==> src/rtl/pipe_hazard_ctrl.sv <==
// Front-end hazard sequencer: load-use stall, redirect flush, memory freeze and halt.
// Latency: control outputs are combinational from state and inputs; Halted/StallCount are registered.
// Backpressure: MemBusy freezes every enable and holds state; HALT only exits through Reset.
module pipe_hazard_ctrl #(
    parameter int                 OPW          = 5,
    parameter int                 RW           = 5,
    parameter logic [OPW-1:0]     NOP_OP       = 5'b11111,
    parameter logic [OPW-1:0]     HALT_OP      = 5'b11110,
    parameter int                 LOAD_STALL   = 1,
    parameter int                 FLUSH_CYCLES = 1,
    parameter int                 CNTW         = 16
) (
    input  logic            clk,
    input  logic            Reset,
    input  logic [RW-1:0]   IdRs,
    input  logic [RW-1:0]   IdRt,
    input  logic [OPW-1:0]  IdOpcode,
    input  logic [RW-1:0]   ExRd,
    input  logic            ExMemRead,
    input  logic            BranchTaken,
    input  logic            Jump,
    input  logic            MemBusy,
    output logic            PcWrite,
    output logic            IfIdEnable,
    output logic            IfIdReset,
    output logic            IdExBubble,
    output logic            Halted,
    output logic [CNTW-1:0] StallCount
);

    typedef enum logic [1:0] {RUN, LSTALL, FLUSH, HALT} state_t;

    typedef struct packed {
        logic pc_write;
        logic ifid_enable;
        logic ifid_reset;
        logic idex_bubble;
    } ctrl_t;

    localparam ctrl_t CTRL_RUN    = '{pc_write: 1'b1, ifid_enable: 1'b1, ifid_reset: 1'b0, idex_bubble: 1'b0};
    localparam ctrl_t CTRL_STALL  = '{pc_write: 1'b0, ifid_enable: 1'b0, ifid_reset: 1'b0, idex_bubble: 1'b1};
    localparam ctrl_t CTRL_FLUSH  = '{pc_write: 1'b1, ifid_enable: 1'b0, ifid_reset: 1'b1, idex_bubble: 1'b1};
    localparam ctrl_t CTRL_FREEZE = '{pc_write: 1'b0, ifid_enable: 1'b0, ifid_reset: 1'b0, idex_bubble: 1'b0};
    localparam ctrl_t CTRL_RESET  = '{pc_write: 1'b0, ifid_enable: 1'b0, ifid_reset: 1'b1, idex_bubble: 1'b1};

    localparam logic [3:0] LOAD_RELOAD  = 4'(LOAD_STALL - 1);
    localparam logic [3:0] FLUSH_RELOAD = 4'(FLUSH_CYCLES - 1);
    localparam bit         LOAD_MULTI   = (LOAD_STALL > 1);
    localparam bit         FLUSH_MULTI  = (FLUSH_CYCLES > 1);

    state_t     state, state_nxt;
    logic [3:0] cnt, cnt_nxt;
    ctrl_t      ctrl;
    logic       luse;
    logic       redirect;

    assign luse = ExMemRead && (ExRd != '0) && ((ExRd == IdRs) || (ExRd == IdRt))
                  && (IdOpcode != NOP_OP);
    assign redirect = BranchTaken || Jump;

    always_comb begin
        ctrl      = CTRL_RUN;
        state_nxt = state;
        cnt_nxt   = cnt;
        if (state == HALT) begin
            ctrl = CTRL_STALL;
        end else if (MemBusy) begin
            ctrl = CTRL_FREEZE;
        end else if (redirect) begin
            // A redirect from any live state restarts the flush window.
            ctrl = CTRL_FLUSH;
            if (FLUSH_MULTI) begin
                state_nxt = FLUSH;
                cnt_nxt   = FLUSH_RELOAD;
            end else begin
                state_nxt = RUN;
                cnt_nxt   = '0;
            end
        end else begin
            case (state)
                RUN: begin
                    if (luse) begin
                        ctrl = CTRL_STALL;
                        if (LOAD_MULTI) begin
                            state_nxt = LSTALL;
                            cnt_nxt   = LOAD_RELOAD;
                        end
                    end else if (IdOpcode == HALT_OP) begin
                        ctrl      = CTRL_STALL;
                        state_nxt = HALT;
                    end
                end
                LSTALL: begin
                    ctrl = CTRL_STALL;
                    if (cnt <= 4'd1) begin
                        state_nxt = RUN;
                        cnt_nxt   = '0;
                    end else begin
                        cnt_nxt = cnt - 4'd1;
                    end
                end
                FLUSH: begin
                    ctrl = CTRL_FLUSH;
                    if (cnt <= 4'd1) begin
                        state_nxt = RUN;
                        cnt_nxt   = '0;
                    end else begin
                        cnt_nxt = cnt - 4'd1;
                    end
                end
                default: begin
                    ctrl = CTRL_STALL;
                end
            endcase
        end
    end

    // Reset overrides the sequencer so the IF/ID register is held at NOP.
    assign PcWrite    = Reset ? CTRL_RESET.pc_write    : ctrl.pc_write;
    assign IfIdEnable = Reset ? CTRL_RESET.ifid_enable : ctrl.ifid_enable;
    assign IfIdReset  = Reset ? CTRL_RESET.ifid_reset  : ctrl.ifid_reset;
    assign IdExBubble = Reset ? CTRL_RESET.idex_bubble : ctrl.idex_bubble;

    always_ff @(posedge clk or posedge Reset) begin
        if (Reset) begin
            state      <= RUN;
            cnt        <= '0;
            Halted     <= 1'b0;
            StallCount <= '0;
        end else begin
            state  <= state_nxt;
            cnt    <= cnt_nxt;
            Halted <= (state_nxt == HALT);
            if (!ctrl.pc_write && (StallCount != '1))
                StallCount <= StallCount + CNTW'(1);
        end
    end

endmodule

==> config.mk <==
export PLATFORM = asap7
export DESIGN_NAME = pipe_hazard_ctrl
export DESIGN_NICKNAME = d
export VERILOG_FILES = /design/src/rtl/pipe_hazard_ctrl.sv
export SDC_FILE = /design/constraint.sdc
export NUM_CORES = 1
export LEC_CHECK = 0
export BUFFER_PORTS_ARGS = -buffer_cell BUFx2_ASAP7_75t_R
export CAP_MARGIN = 20
export CORE_ASPECT_RATIO = 0.6
export CORE_MARGIN = 0.5
export CORE_UTILIZATION = 59
export CORNER = WC
export CTS_BUF_LIST = BUFx8_ASAP7_75t_R
export DETAILED_ROUTE_END_ITERATION = 10
export GPL_TIMING_DRIVEN = 0
export PLACE_DENSITY = 0.89
export SETUP_SLACK_MARGIN = 20.0
export SLEW_MARGIN = 25
export SYNTH_ARGS = -nofsm -noshare
export SYNTH_HDL_FRONTEND = slang
export SYNTH_SLANG_ARGS = --single-unit
==> constraint.sdc <==
# times in ps, capacitances in fF
create_clock -name clk -period 770 [get_ports clk]
set_clock_uncertainty 5 [all_clocks]
set_input_delay 38.5 -clock clk [delete_from_list [all_inputs] [get_ports clk]]
set_output_delay 38.5 -clock clk [all_outputs]
set_load 1 [all_outputs]
Word level (Yosys, flattened, before mapping). Cells that the tools add are included.

Output and inout port bits: 21. Word-level logic and storage cells: 50. Register bits: 23.

Mux-type cells: 20. Magnitude comparators: 1. Reduce and logical (&&, ||, !) cells: 12. Add/subtract/negate cells: 2. Bitwise operators: 2. Equality and inequality tests: 9.

Operators with widths (number): $mux W4 (8); $add A16 B1 Y16 const B (1); $ne A16 B16 Y1 const B (1); $mux W2 (6); $eq A5 B5 Y1 (2); $pmux W4 S2 (1); $eq A2 B2 Y1 const B (3); $eq A5 B5 Y1 const B (1); $ne A5 B5 Y1 const B (1); $reduce_bool A5 Y1 (1); $le A4 B1 Y1 const B (1); $logic_and A1 B1 Y1 (4); $mux W1 (4); $pmux W2 S2 (1); $sub A4 B1 Y4 const B (1); $reduce_and A3 Y1 (1); $eq A2 B1 Y1 const B (1); $logic_not A2 Y1 (1); $logic_or A1 B1 Y1 (2); $not A1 Y1 (2); $reduce_bool A2 Y1 (1); $reduce_or A2 Y1 (1); $logic_not A1 Y1 (1).

Depth between registers and ports, before layout. Gate-level depths: netlist of the first run.

Word-level depth: 11. Depth in mapped cells: 8.

Worst setup path before layout of the first run. OpenSTA, ideal clock, no wires.

Path type: register to register. From: reg StallCount[0]. To: reg StallCount[9]. Path buffers: 1. Setup time: 37.8 ps. Data arrival time: 416.7 ps. Path slack: 310.5 ps. Cell stages (with the launch flop): 7. Period minus slack after synthesis: 459.5 ps. Path through: DFFASRHQNx1 OR4x1 OR3x1 NOR3x1 BUFx2 OR4x1 XNOR2x1.

Word-level cells in the longest chain between the ends: 2. Elaborated cells between the ends (all ways): 3. Classes of those cells: add/sub (1); eq/ne (1); reduce/logical (1).

Ends and longest elaborated chain: start: declaration (RTL line 28) `output logic [CNTW-1:0] StallCount`; start signal: assignment (RTL line 135) `StallCount <= StallCount + CNTW'(1);`; branches (longest 2 deep; another with $add A16 B1 Y16).

Several ways; the timed one is not identified. A chain may end at the register's enable or synchronous reset.

Final worst setup path of the first run.
From: reg state[1]. To: out PcWrite.

Word-level cells in the longest chain between the ends: 6. Elaborated cells between the ends (all ways): 8. Classes of those cells: eq/ne (2); mux (5); reduce/logical (1).

Ends and longest elaborated chain: start: declaration (RTL line 51) `state_t state, state_nxt;`; start signal: assignment (RTL line 131) `state <= state_nxt;`; $eq A2 B2 Y1 / $logic_not A2 Y1 (equally long branches) (RTL line 80) `case (state)`; $pmux W4 S2 (RTL line 80); $mux W4 (RTL line 69) `end else if (redirect) begin`; $mux W4 (RTL line 67) `end else if (MemBusy) begin`; $mux W4 (*) (RTL line 65) `if (state == HALT) begin`; $mux W1 (*) (RTL line 119) `assign PcWrite = Reset ? CTRL_RESET.pc_write : ctrl.pc_write;`; end: declaration (RTL line 23) `output logic PcWrite,`.

Every way passes the cells marked *; elsewhere a longest branch is shown, timed or not.

==> impl_metrics.tcl, run 1 <==
set metrics [dict create \
    setup-tns-final_ps 0 \
    die_h_um 5.69 \
    port_buffers 46 \
    cp.arrival_ps 470 \
    clock_sinks 23 \
    rows 17 \
    synth_top_area_frac 0.403 \
    avgSynthCellArea_um2 0.142 \
    first_iter_violations 16 \
    worstSetupStartpointType "flip-flop" \
    fmaxAchievable_mhz 1950 \
    antenna_left 0 \
    min_period_ps 513 \
    cts_inserted_buffers 3 \
    slew_headroom 0.506 \
    hp-class "input port to flip-flop" \
    cts_tree "built" \
    worstSkewPairLatency_ps 64 \
    fill_cells 177 \
    path_class "flip-flop to primary output" \
    final_max_slew_viol_count 0 \
    synth_most_common_cell "INVx1" \
    preCtsSetupSlack_ps 271 \
    yosys.area.top_type "DFFASRHQNx1" \
    status "finished clean" \
    ys_seq_area_frac 0.403 \
    end_kind "primary output" \
    wl_m2_um 144 \
    cp-startpoint "state[1]" \
    grt_overflow 0 \
    clockBufferDepth 2 \
    cp_max_fo 10 \
    synth-seq-cells 23 \
    clockRootBuffer "BUFx8" \
    grt_max_degree 26 \
    tightestPinTransition_ps 158 \
    antenna_cells 0 \
    post-route-util 0.777 \
    synth_area_um2 21.6 \
    syn2layout_area_growth_pct 27.3 \
    clkTransAtPathRegs_ps 25 \
    p_leak_nw 261 \
    rsz0062_at_grt "false" \
    reg2reg_depth 6 \
    cts_setup_buffers 0 \
    gp_congestion 0.562 \
    dr_wl_m3_um 196 \
    peakVddDrop_mv 1.51 \
    hold_path_depth 3 \
    synth_ff_type "DFFASRHQNx1" \
    synth_common_cells "24 x INVx1, 23 x DFFASRHQNx1, 14 x OR3x1, 11 x OR4x1" \
    drc_errors 0 \
    vias 1564 \
    wl_um 385 \
    pwr_density_cell_mw_per_mm2 3560 \
    cap_violations 0 \
    avgViaCountPerCell 6.06 \
    grt_pass1_wl_um 645 \
    yosysWarnings 1 \
    synth_area_leaders "DFFASRHQNx1 40%, XOR2x2 7.4%, OR3x1 5.7%" \
    fin_cells 258 \
    drt_pass1_iterations 3 \
    grt_pass1_vias 1573 \
    cts_resized 0 \
    die_w_um 8.82 \
    r2r_start "StallCount[0]" \
    core-area_um2 35.4 \
    min_from "BranchTaken" \
    setup_ws_ps 257 \
    postCtsHoldBufs 0 \
    dr_wl_m4_um 27 \
    finalCritPeriodShare 0.667 \
    drive_above_1_share 0.371 \
    grt_use_total 0.104 \
    die_area_um2 50.1 \
    syn_inst 152 \
    post-place-cells 254 \
    ioPinCount 47 \
    start_util 0.610 \
    hold_viol 0 \
    htreeDepth 1 \
    num-nets-final 251 \
    synth_async_sr_flop_share 1.00 \
    wire_per_inst_um 1.49 \
    required_ps 727 \
    finalSetupViolCount 0 \
    dp_hpwl_um 325 \
    synthDistinctLibCells 25 \
]
placed cells by master (no fill, tap or decap), drive strengths merged:
cell / netlist / final
OR2: 5 / 5
XNOR2: 11 / 11
AND4: 1 / 1
TIEHI: 1 / 23
OR5: 4 / 4
AO22: 2 / 2
NAND2: 3 / 3
NOR2: 10 / 10
OR3: 14 / 14
AND3: 6 / 6
AO21: 3 / 3
XOR2: 10 / 10
DFFASRHQN: 23 / 23
INV: 24 / 25
OA21: 2 / 2
AO221: 1 / 1
BUF: 3 / 52
AOI21: 2 / 2
NOR3: 2 / 2
OAI21: 7 / 7
AND2: 7 / 7
OR4: 11 / 11
metal layers:
metal,global-route usage,part of all wire,vias to the layer above
M5,0.0331,0.042,0
M7,0,0,-
M2,0.223,0.37,823
M3,0.229,0.51,94
M4,0.0263,0.070,30
M1,-,-,617
M6,0,0,0
critical path, stage by stage, from the launching register on:
cell and delay (ps):
DFFASRHQNx1 117, NOR2x1 46, OR2x2 52, AOI21x1 20, AO21x1 41, BUFx6f 35, BUFx12f 32, AND2x2 30
BUFx2 30
sequential cells by signal, summed over array words and instances (netlist names):
| signal | cells |
|---|---|
| StallCount | 16 |
| state | 2 |
| cnt | 4 |
| Halted | 1 |
where the power goes:
group / leakage (nW) / switching (mW) / internal [mW]
Clock: 10.6 / 0.00840 / 0.0107
Sequential: 53.1 / 0.00753 / 0.0333
Combinational: 197 / 0.0167 / 0.0212
Total: 261 / 0.0327 / 0.0652
logic make-up (layout without fill, tap and decap cells):
| kind of cell | Yosys count | count (layout) | share of synthesized area |
|---|---|---|---|
| simple gates | 63 | 63 | 0.275 |
| buf+inv | 27 | 77 | 0.0708 |
| flops | 23 | 23 | 0.403 |
| xor+xnor | 21 | 21 | 0.160 |
| compound gates | 17 | 17 | 0.0890 |
| other cells | 1 | 23 | 0.00202 |
worst paths after layout:
kind | end | slack [ps]
max reg2reg | StallCount[5] | 265
min in group asynchronous | StallCount[5] | 12
max in group asynchronous | StallCount[15] | 711
min reg2reg | cnt[3] | 80
min | cnt[3] | 7
max | PcWrite | 257
cell type report:
cell class              instances  area [µm²]  share of cell area
inverters                      24        1.06              0.0387
plain buffers                   3       0.481              0.0175
multi-input cells             101        11.3               0.412
repair buffers                 46        3.35               0.122
clock inverters                 1      0.0583             0.00212
flip-flops and latches         23        8.72               0.317
well taps                      34       0.991              0.0360
clock buffers                   3       0.525              0.0191
tie cells                      23        1.01              0.0365
metrics by stage:
stage | total power [mW] | hold slack, ps | area [µm²]
floorplan | 0.0666 | 48.3 | 22.6
detailed placement | 0.0795 | 78.6 | 26.9
CTS | 0.0983 | 6.77 | 27.5
global placement | 0.0783 | 74.0 | 26.9
global route | 0.102 | 6.43 | 27.5
finish | 0.0981 | 7.23 | 27.5
(Power assumes the default switching activity.)
==> run 2, diff against run 1 <==
--- a/config.mk
+++ b/config.mk
@@ -9,12 +9,12 @@
 export CAP_MARGIN = 20
 export CORE_ASPECT_RATIO = 0.6
 export CORE_MARGIN = 0.5
-export CORE_UTILIZATION = 59
+export CORE_UTILIZATION = 49
 export CORNER = WC
 export CTS_BUF_LIST = BUFx8_ASAP7_75t_R
 export DETAILED_ROUTE_END_ITERATION = 10
 export GPL_TIMING_DRIVEN = 0
-export PLACE_DENSITY = 0.89
+export PLACE_DENSITY = 0.79
 export SETUP_SLACK_MARGIN = 20.0
 export SLEW_MARGIN = 25
 export SYNTH_ARGS = -nofsm -noshare
==> constraint.sdc (replaced) <==
# times in ps, capacitances in fF
create_clock -name clk -period 460 [get_ports clk]
set_clock_uncertainty 5 [all_clocks]
set_input_delay 23 -clock clk [delete_from_list [all_inputs] [get_ports clk]]
set_output_delay 23 -clock clk [all_outputs]
set_load 1 [all_outputs]
==> impl_metrics.tcl, run 2 (synthesized netlist as in run 1, its figures left out) <==
set metrics [dict create \
    status "finished clean" \
    drive_above_1_share 0.446 \
    hold_path_depth 3 \
    htreeDepth 1 \
    grt_pass1_wl_um 662 \
    final_max_slew_viol_count 0 \
    preCtsSetupSlack_ps -26.1 \
    post-place-cells 257 \
    cts_tree "built" \
    die_h_um 6.15 \
    clock_sinks 23 \
    antenna_left 0 \
    worstSkewPairLatency_ps 65 \
    setup_ws_ps 19.3 \
    wl_um 401 \
    cp.arrival_ps 413 \
    top_regs "StallCount (16), cnt (4), state (2)" \
    rows 18 \
    worstSetupStartpointType "flip-flop" \
    p_leak_nw 309 \
    hold_viol 0 \
    comb_power_share 0.438 \
    grt_pass1_vias 1573 \
    dp_hpwl_um 303 \
    drt_pass1_iterations 3 \
    avgViaCountPerCell 5.85 \
    dr_wl_m3_um 180 \
    ioPinCount 47 \
    min_period_ps 441 \
    fmaxAchievable_mhz 2270 \
    gp_congestion 0.557 \
    p_int_uw 117 \
    syn2layout_area_growth_pct 38.8 \
    rsz0062_at_grt "true" \
    r2r_start "state[1]" \
    clockBufferDepth 2 \
    start_util 0.521 \
    core-area_um2 41.5 \
    first_iter_violations 10 \
    die_area_um2 58.8 \
    path_class "flip-flop to primary output" \
    grt_overflow 0 \
    cp_max_fo 4 \
    drc_errors 0 \
    required_ps 432 \
    pwr_density_cell_mw_per_mm2 5810 \
    reg2reg_depth 8 \
    min_from "MemBusy" \
    seq_power_share 0.377 \
    wire_per_inst_um 1.41 \
    clock_power_share 0.185 \
    wl_m2_um 166 \
    worstHoldEndpoint "Halted" \
    final_common_cell "BUFx2" \
    tightestPinTransition_ps 100 \
    final_cell_mix "67 x BUFx2, 23 x DFFASRHQNx1, 23 x TIEHIx1, 23 x INVx1, 13 x OR3x1" \
    p_sw_frac 0.330 \
    clockRootBuffer "BUFx8" \
    switchingPower_uw 57.5 \
    hp-class "input port to flip-flop" \
    r2r_slack_ps 22 \
    peakVddDrop_mv 2.80 \
    dr_wl_m4_um 40 \
    antenna_cells 0 \
    grt_use_total 0.0909 \
    cap_violations 0 \
    fin_cells 285 \
    total_power_uw 174 \
    grt_max_degree 16 \
    finalCritPeriodShare 0.958 \
    clkTransAtPathRegs_ps 25 \
    end_kind "primary output" \
    cts_inserted_buffers 3 \
    vias 1668 \
    slew_headroom 0.686 \
    die_w_um 9.58 \
    worstReg2RegEnd "StallCount[1]" \
    finalSetupViolCount 0 \
    num-nets-final 276 \
    port_buffers 46 \
    setup-tns-final_ps 0 \
    largest_reg_flops 16 \
    top_register "StallCount" \
]
## run 2: changes by cell type in the layout (fill, tap and decap cells not counted), sizes merged
cell / change
BUF: +25
## run 2: critical path, cell delays in order, from the launching register on
cell and delay [ps]:
DFFASRHQNx1 109, NOR2x1 37, OR2x2 41, AOI21x1 18, AO21x1 39, BUFx6f 29
BUFx12f 25, AND2x4 26, BUFx6f 24
## run 2: how the worst max path moves through the flow
stage	start	end	slack (ps)	cells after the start
after global routing	state[1]	PcWrite	8	8
after detailed placement	StallCount[0]	StallCount[2]	-26	6
final	state[1]	PcWrite	19	8
after floorplan	StallCount[0]	StallCount[9]	10	6
after CTS	state[1]	PcWrite	22	8
after global placement	StallCount[0]	StallCount[9]	-21	6
## run 2: layer usage
| layer | vias to the layer above | share of wire | track usage |
|---|---|---|---|
| M7 | - | 0 | 0 |
| M6 | 0 | 0 | 0 |
| M5 | 0 | 0.037 | 0.0247 |
| M4 | 26 | 0.10 | 0.0272 |
| M3 | 103 | 0.45 | 0.170 |
| M2 | 873 | 0.41 | 0.225 |
| M1 | 666 | - | - |
## run 2: power groups by stage
stage	Clock [mW]	Sequential, mW	Combinational [mW]
2_1_floorplan	0	0.0667	0.0446
3_3_place_gp	0	0.0686	0.0632
3_5_place_dp	0	0.0690	0.0645
4_1_cts	0.0326	0.0665	0.0705
5_1_grt	0.0343	0.0666	0.0804
6_report	0.0323	0.0658	0.0763
## run 2: cell type report
class	count	area, µm²
multi-input combinational	101	11.5
fill	237	11.4
sequential	23	8.72
timing repair buffer	71	5.50
inverter	24	1.06
tap	36	1.05
tie	23	1.01
buffer	3	0.554
clock buffer	3	0.525
clock inverter	1	0.0583
## run 2: what timing repair did
item                                    in CTS  in global routing
pin swaps                                    4                  6
hold buffers                                 4                  0
endpoints found under the hold margin       11                  0
gates cloned                                 0                  0
endpoints found under the setup margin      14                 15
setup buffers                               14                  6
gates resized for setup                      7                  2
## run 2: stage by stage
stage | hold WS, ps | instance area [µm²] | util
3_3_place_gp | 62.0 | 27.0 | 0.651
6_report | 12.2 | 30.0 | 0.724
2_1_floorplan | 32.8 | 22.6 | -
3_5_place_dp | 45.9 | 27.2 | 0.656
4_1_cts | 10.3 | 29.5 | 0.711
5_1_grt | 12.9 | 30.0 | 0.724
==> run 3, diff against run 2 <==
--- a/config.mk
+++ b/config.mk
@@ -15,7 +15,7 @@
 export DETAILED_ROUTE_END_ITERATION = 10
 export GPL_TIMING_DRIVEN = 0
 export PLACE_DENSITY = 0.79
-export SETUP_SLACK_MARGIN = 20.0
+export SETUP_SLACK_MARGIN = 2.0
 export SLEW_MARGIN = 25
 export SYNTH_ARGS = -nofsm -noshare
 export SYNTH_HDL_FRONTEND = slang
==> impl_metrics.tcl, run 3 (synthesized netlist as in run 1, its figures left out) <==
set metrics [dict create \
    status "finished clean" \
    clkTransAtPathRegs_ps 24 \
    drt_pass1_iterations 2 \
    setup_ws_ps 19.1 \
    worstSkewPairLatency_ps 64 \
    p_sw_frac 0.329 \
    antenna_cells 0 \
    wire_per_inst_um 1.31 \
    avgViaCountPerCell 5.88 \
    grt_use_total 0.0846 \
    grt_max_degree 16 \
    comb_power_share 0.417 \
    final_cell_mix "61 x BUFx2, 23 x DFFASRHQNx1, 23 x TIEHIx1, 23 x INVx1, 13 x OR3x1" \
    num-nets-final 266 \
    p_int_uw 112 \
    clock_power_share 0.192 \
    port_buffers 46 \
    preCtsSetupSlack_ps -19.7 \
    rsz0062_at_grt "false" \
    syn2layout_area_growth_pct 33.8 \
    multiInputGateArea_um2 11.5 \
    core-area_um2 41.5 \
    gp_congestion 0.555 \
    top_register "StallCount" \
    required_ps 493 \
    cp_max_fo 10 \
    finalSetupViolCount 0 \
    post_dp_cell_area_um2 27.2 \
    crit_end "StallCount[1]" \
    antenna_left 0 \
    reg2reg_depth 6 \
    start_util 0.521 \
    final_max_slew_viol_count 0 \
    die_h_um 6.15 \
    hold_viol 0 \
    vias 1616 \
    ioPinCount 47 \
    stdcell_area_um2 28.9 \
    p_leak_nw 286 \
    htreeDepth 1 \
    min_period_ps 441 \
    hp-class "input port to async pin" \
    cts_inserted_buffers 3 \
    end_kind "flip-flop" \
    grt_pass1_vias 1554 \
    first_iter_violations 33 \
    wl_um 359 \
    path_class "flip-flop to flip-flop" \
    finalCritPeriodShare 0.958 \
    cap_violations 0 \
    switchingPower_uw 55.1 \
    slew_headroom 0.691 \
    clockBufferDepth 2 \
    drive_above_1_share 0.427 \
    seqCellArea_um2 8.72 \
    rows 18 \
    post-place-cells 257 \
    grt_overflow 0 \
    hold-worst-slack_ps 6.59 \
    r2r_start "StallCount[1]" \
    grt_pass1_wl_um 628 \
    fill_cells 240 \
    tightestPinTransition_ps 99.0 \
    top_regs "StallCount (16), cnt (4), state (2)" \
    seq_power_share 0.391 \
    clockRootBuffer "BUFx8" \
    final_common_cell "BUFx2" \
    peakVddDrop_mv 2.71 \
    drc_errors 0 \
    die_area_um2 58.8 \
    largest_reg_flops 16 \
    fin_cells 275 \
    pwr_density_cell_mw_per_mm2 5800 \
    die_w_um 9.58 \
    cts_tree "built" \
    clock_sinks 23 \
    cp-startpoint "StallCount[1]" \
    dp_hpwl_um 290 \
    r2r_slack_ps 19 \
    cp.arrival_ps 474 \
    worstSetupStartpointType "flip-flop" \
    worstReg2RegEnd "StallCount[1]" \
    fmaxAchievable_mhz 2270 \
]
## run 3: changes by cell type in the layout (fill, tap and decap cells not counted), sizes merged
cell,before,now
BUF,77,67
## run 3: worst min-delay path by stage
stage               endpoint   startpoint  depth (start not counted)  slack [ps]
floorplan             cnt[3]  BranchTaken                          2          33
global placement      cnt[3]  BranchTaken                          3          62
detailed placement  state[1]        Reset                          2          53
CTS                 state[1]        Reset                          3           4
global route        state[1]        Reset                          3          10
finish              state[1]        Reset                          3           7
## run 3: what timing repair did
| action | in CTS | in global routing |
|---|---|---|
| hold buffers | 3 | 0 |
| pin swaps | 1 | 3 |
| endpoints found under the setup margin | 11 | 12 |
| hold endpoints to repair | 13 | 0 |
| setup buffers | 9 | 3 |
| resized for setup | 2 | 3 |
## run 3: worst max-delay path, cell delays in order, from the launching register on
cell         delay (ps)
DFFASRHQNx1         106
OR4x1                80
OR3x2                79
NOR3x2               32
BUFx6f               40
OR3x1                34
XNOR2x2              37
## run 3: cell type report
type / instances / area share
Buffer: 2 / 0.0141
Sequential cell: 23 / 0.301
Multi-Input combinational cell: 101 / 0.398
Clock inverter: 1 / 0.00202
Timing Repair Buffer: 62 / 0.159
Inverter: 24 / 0.0368
Tap cell: 36 / 0.0363
Tie cell: 23 / 0.0348
Clock buffer: 3 / 0.0181
## run 3: metal layers
layer | vias to the layer above | wire length (µm) | share of wire | track usage
M7 | - | 0 | 0 | 0
M4 | 26 | 34 | 0.095 | 0.0322
M2 | 860 | 161 | 0.45 | 0.218
M5 | 0 | 12 | 0.033 | 0.0215
M1 | 649 | - | - | -
M6 | 0 | 0 | 0 | 0
M3 | 81 | 150 | 0.42 | 0.147
## run 3: power by group through the flow
stage	clock, mW	combinational, mW	sequential (mW)
finish	0.0323	0.0699	0.0655
detailed placement	0	0.0640	0.0687
floorplan	0	0.0446	0.0667
global route	0.0341	0.0742	0.0668
CTS	0.0326	0.0697	0.0656
global placement	0	0.0631	0.0686
## run 3: metrics by stage
step           utilization  power [mW]  TNS (ps)
6_report             0.698       0.168         0
5_1_grt              0.698       0.175         0
4_1_cts              0.691       0.168         0
3_5_place_dp         0.655       0.133      -151
3_3_place_gp         0.651       0.132      -163
2_1_floorplan            -       0.111         0
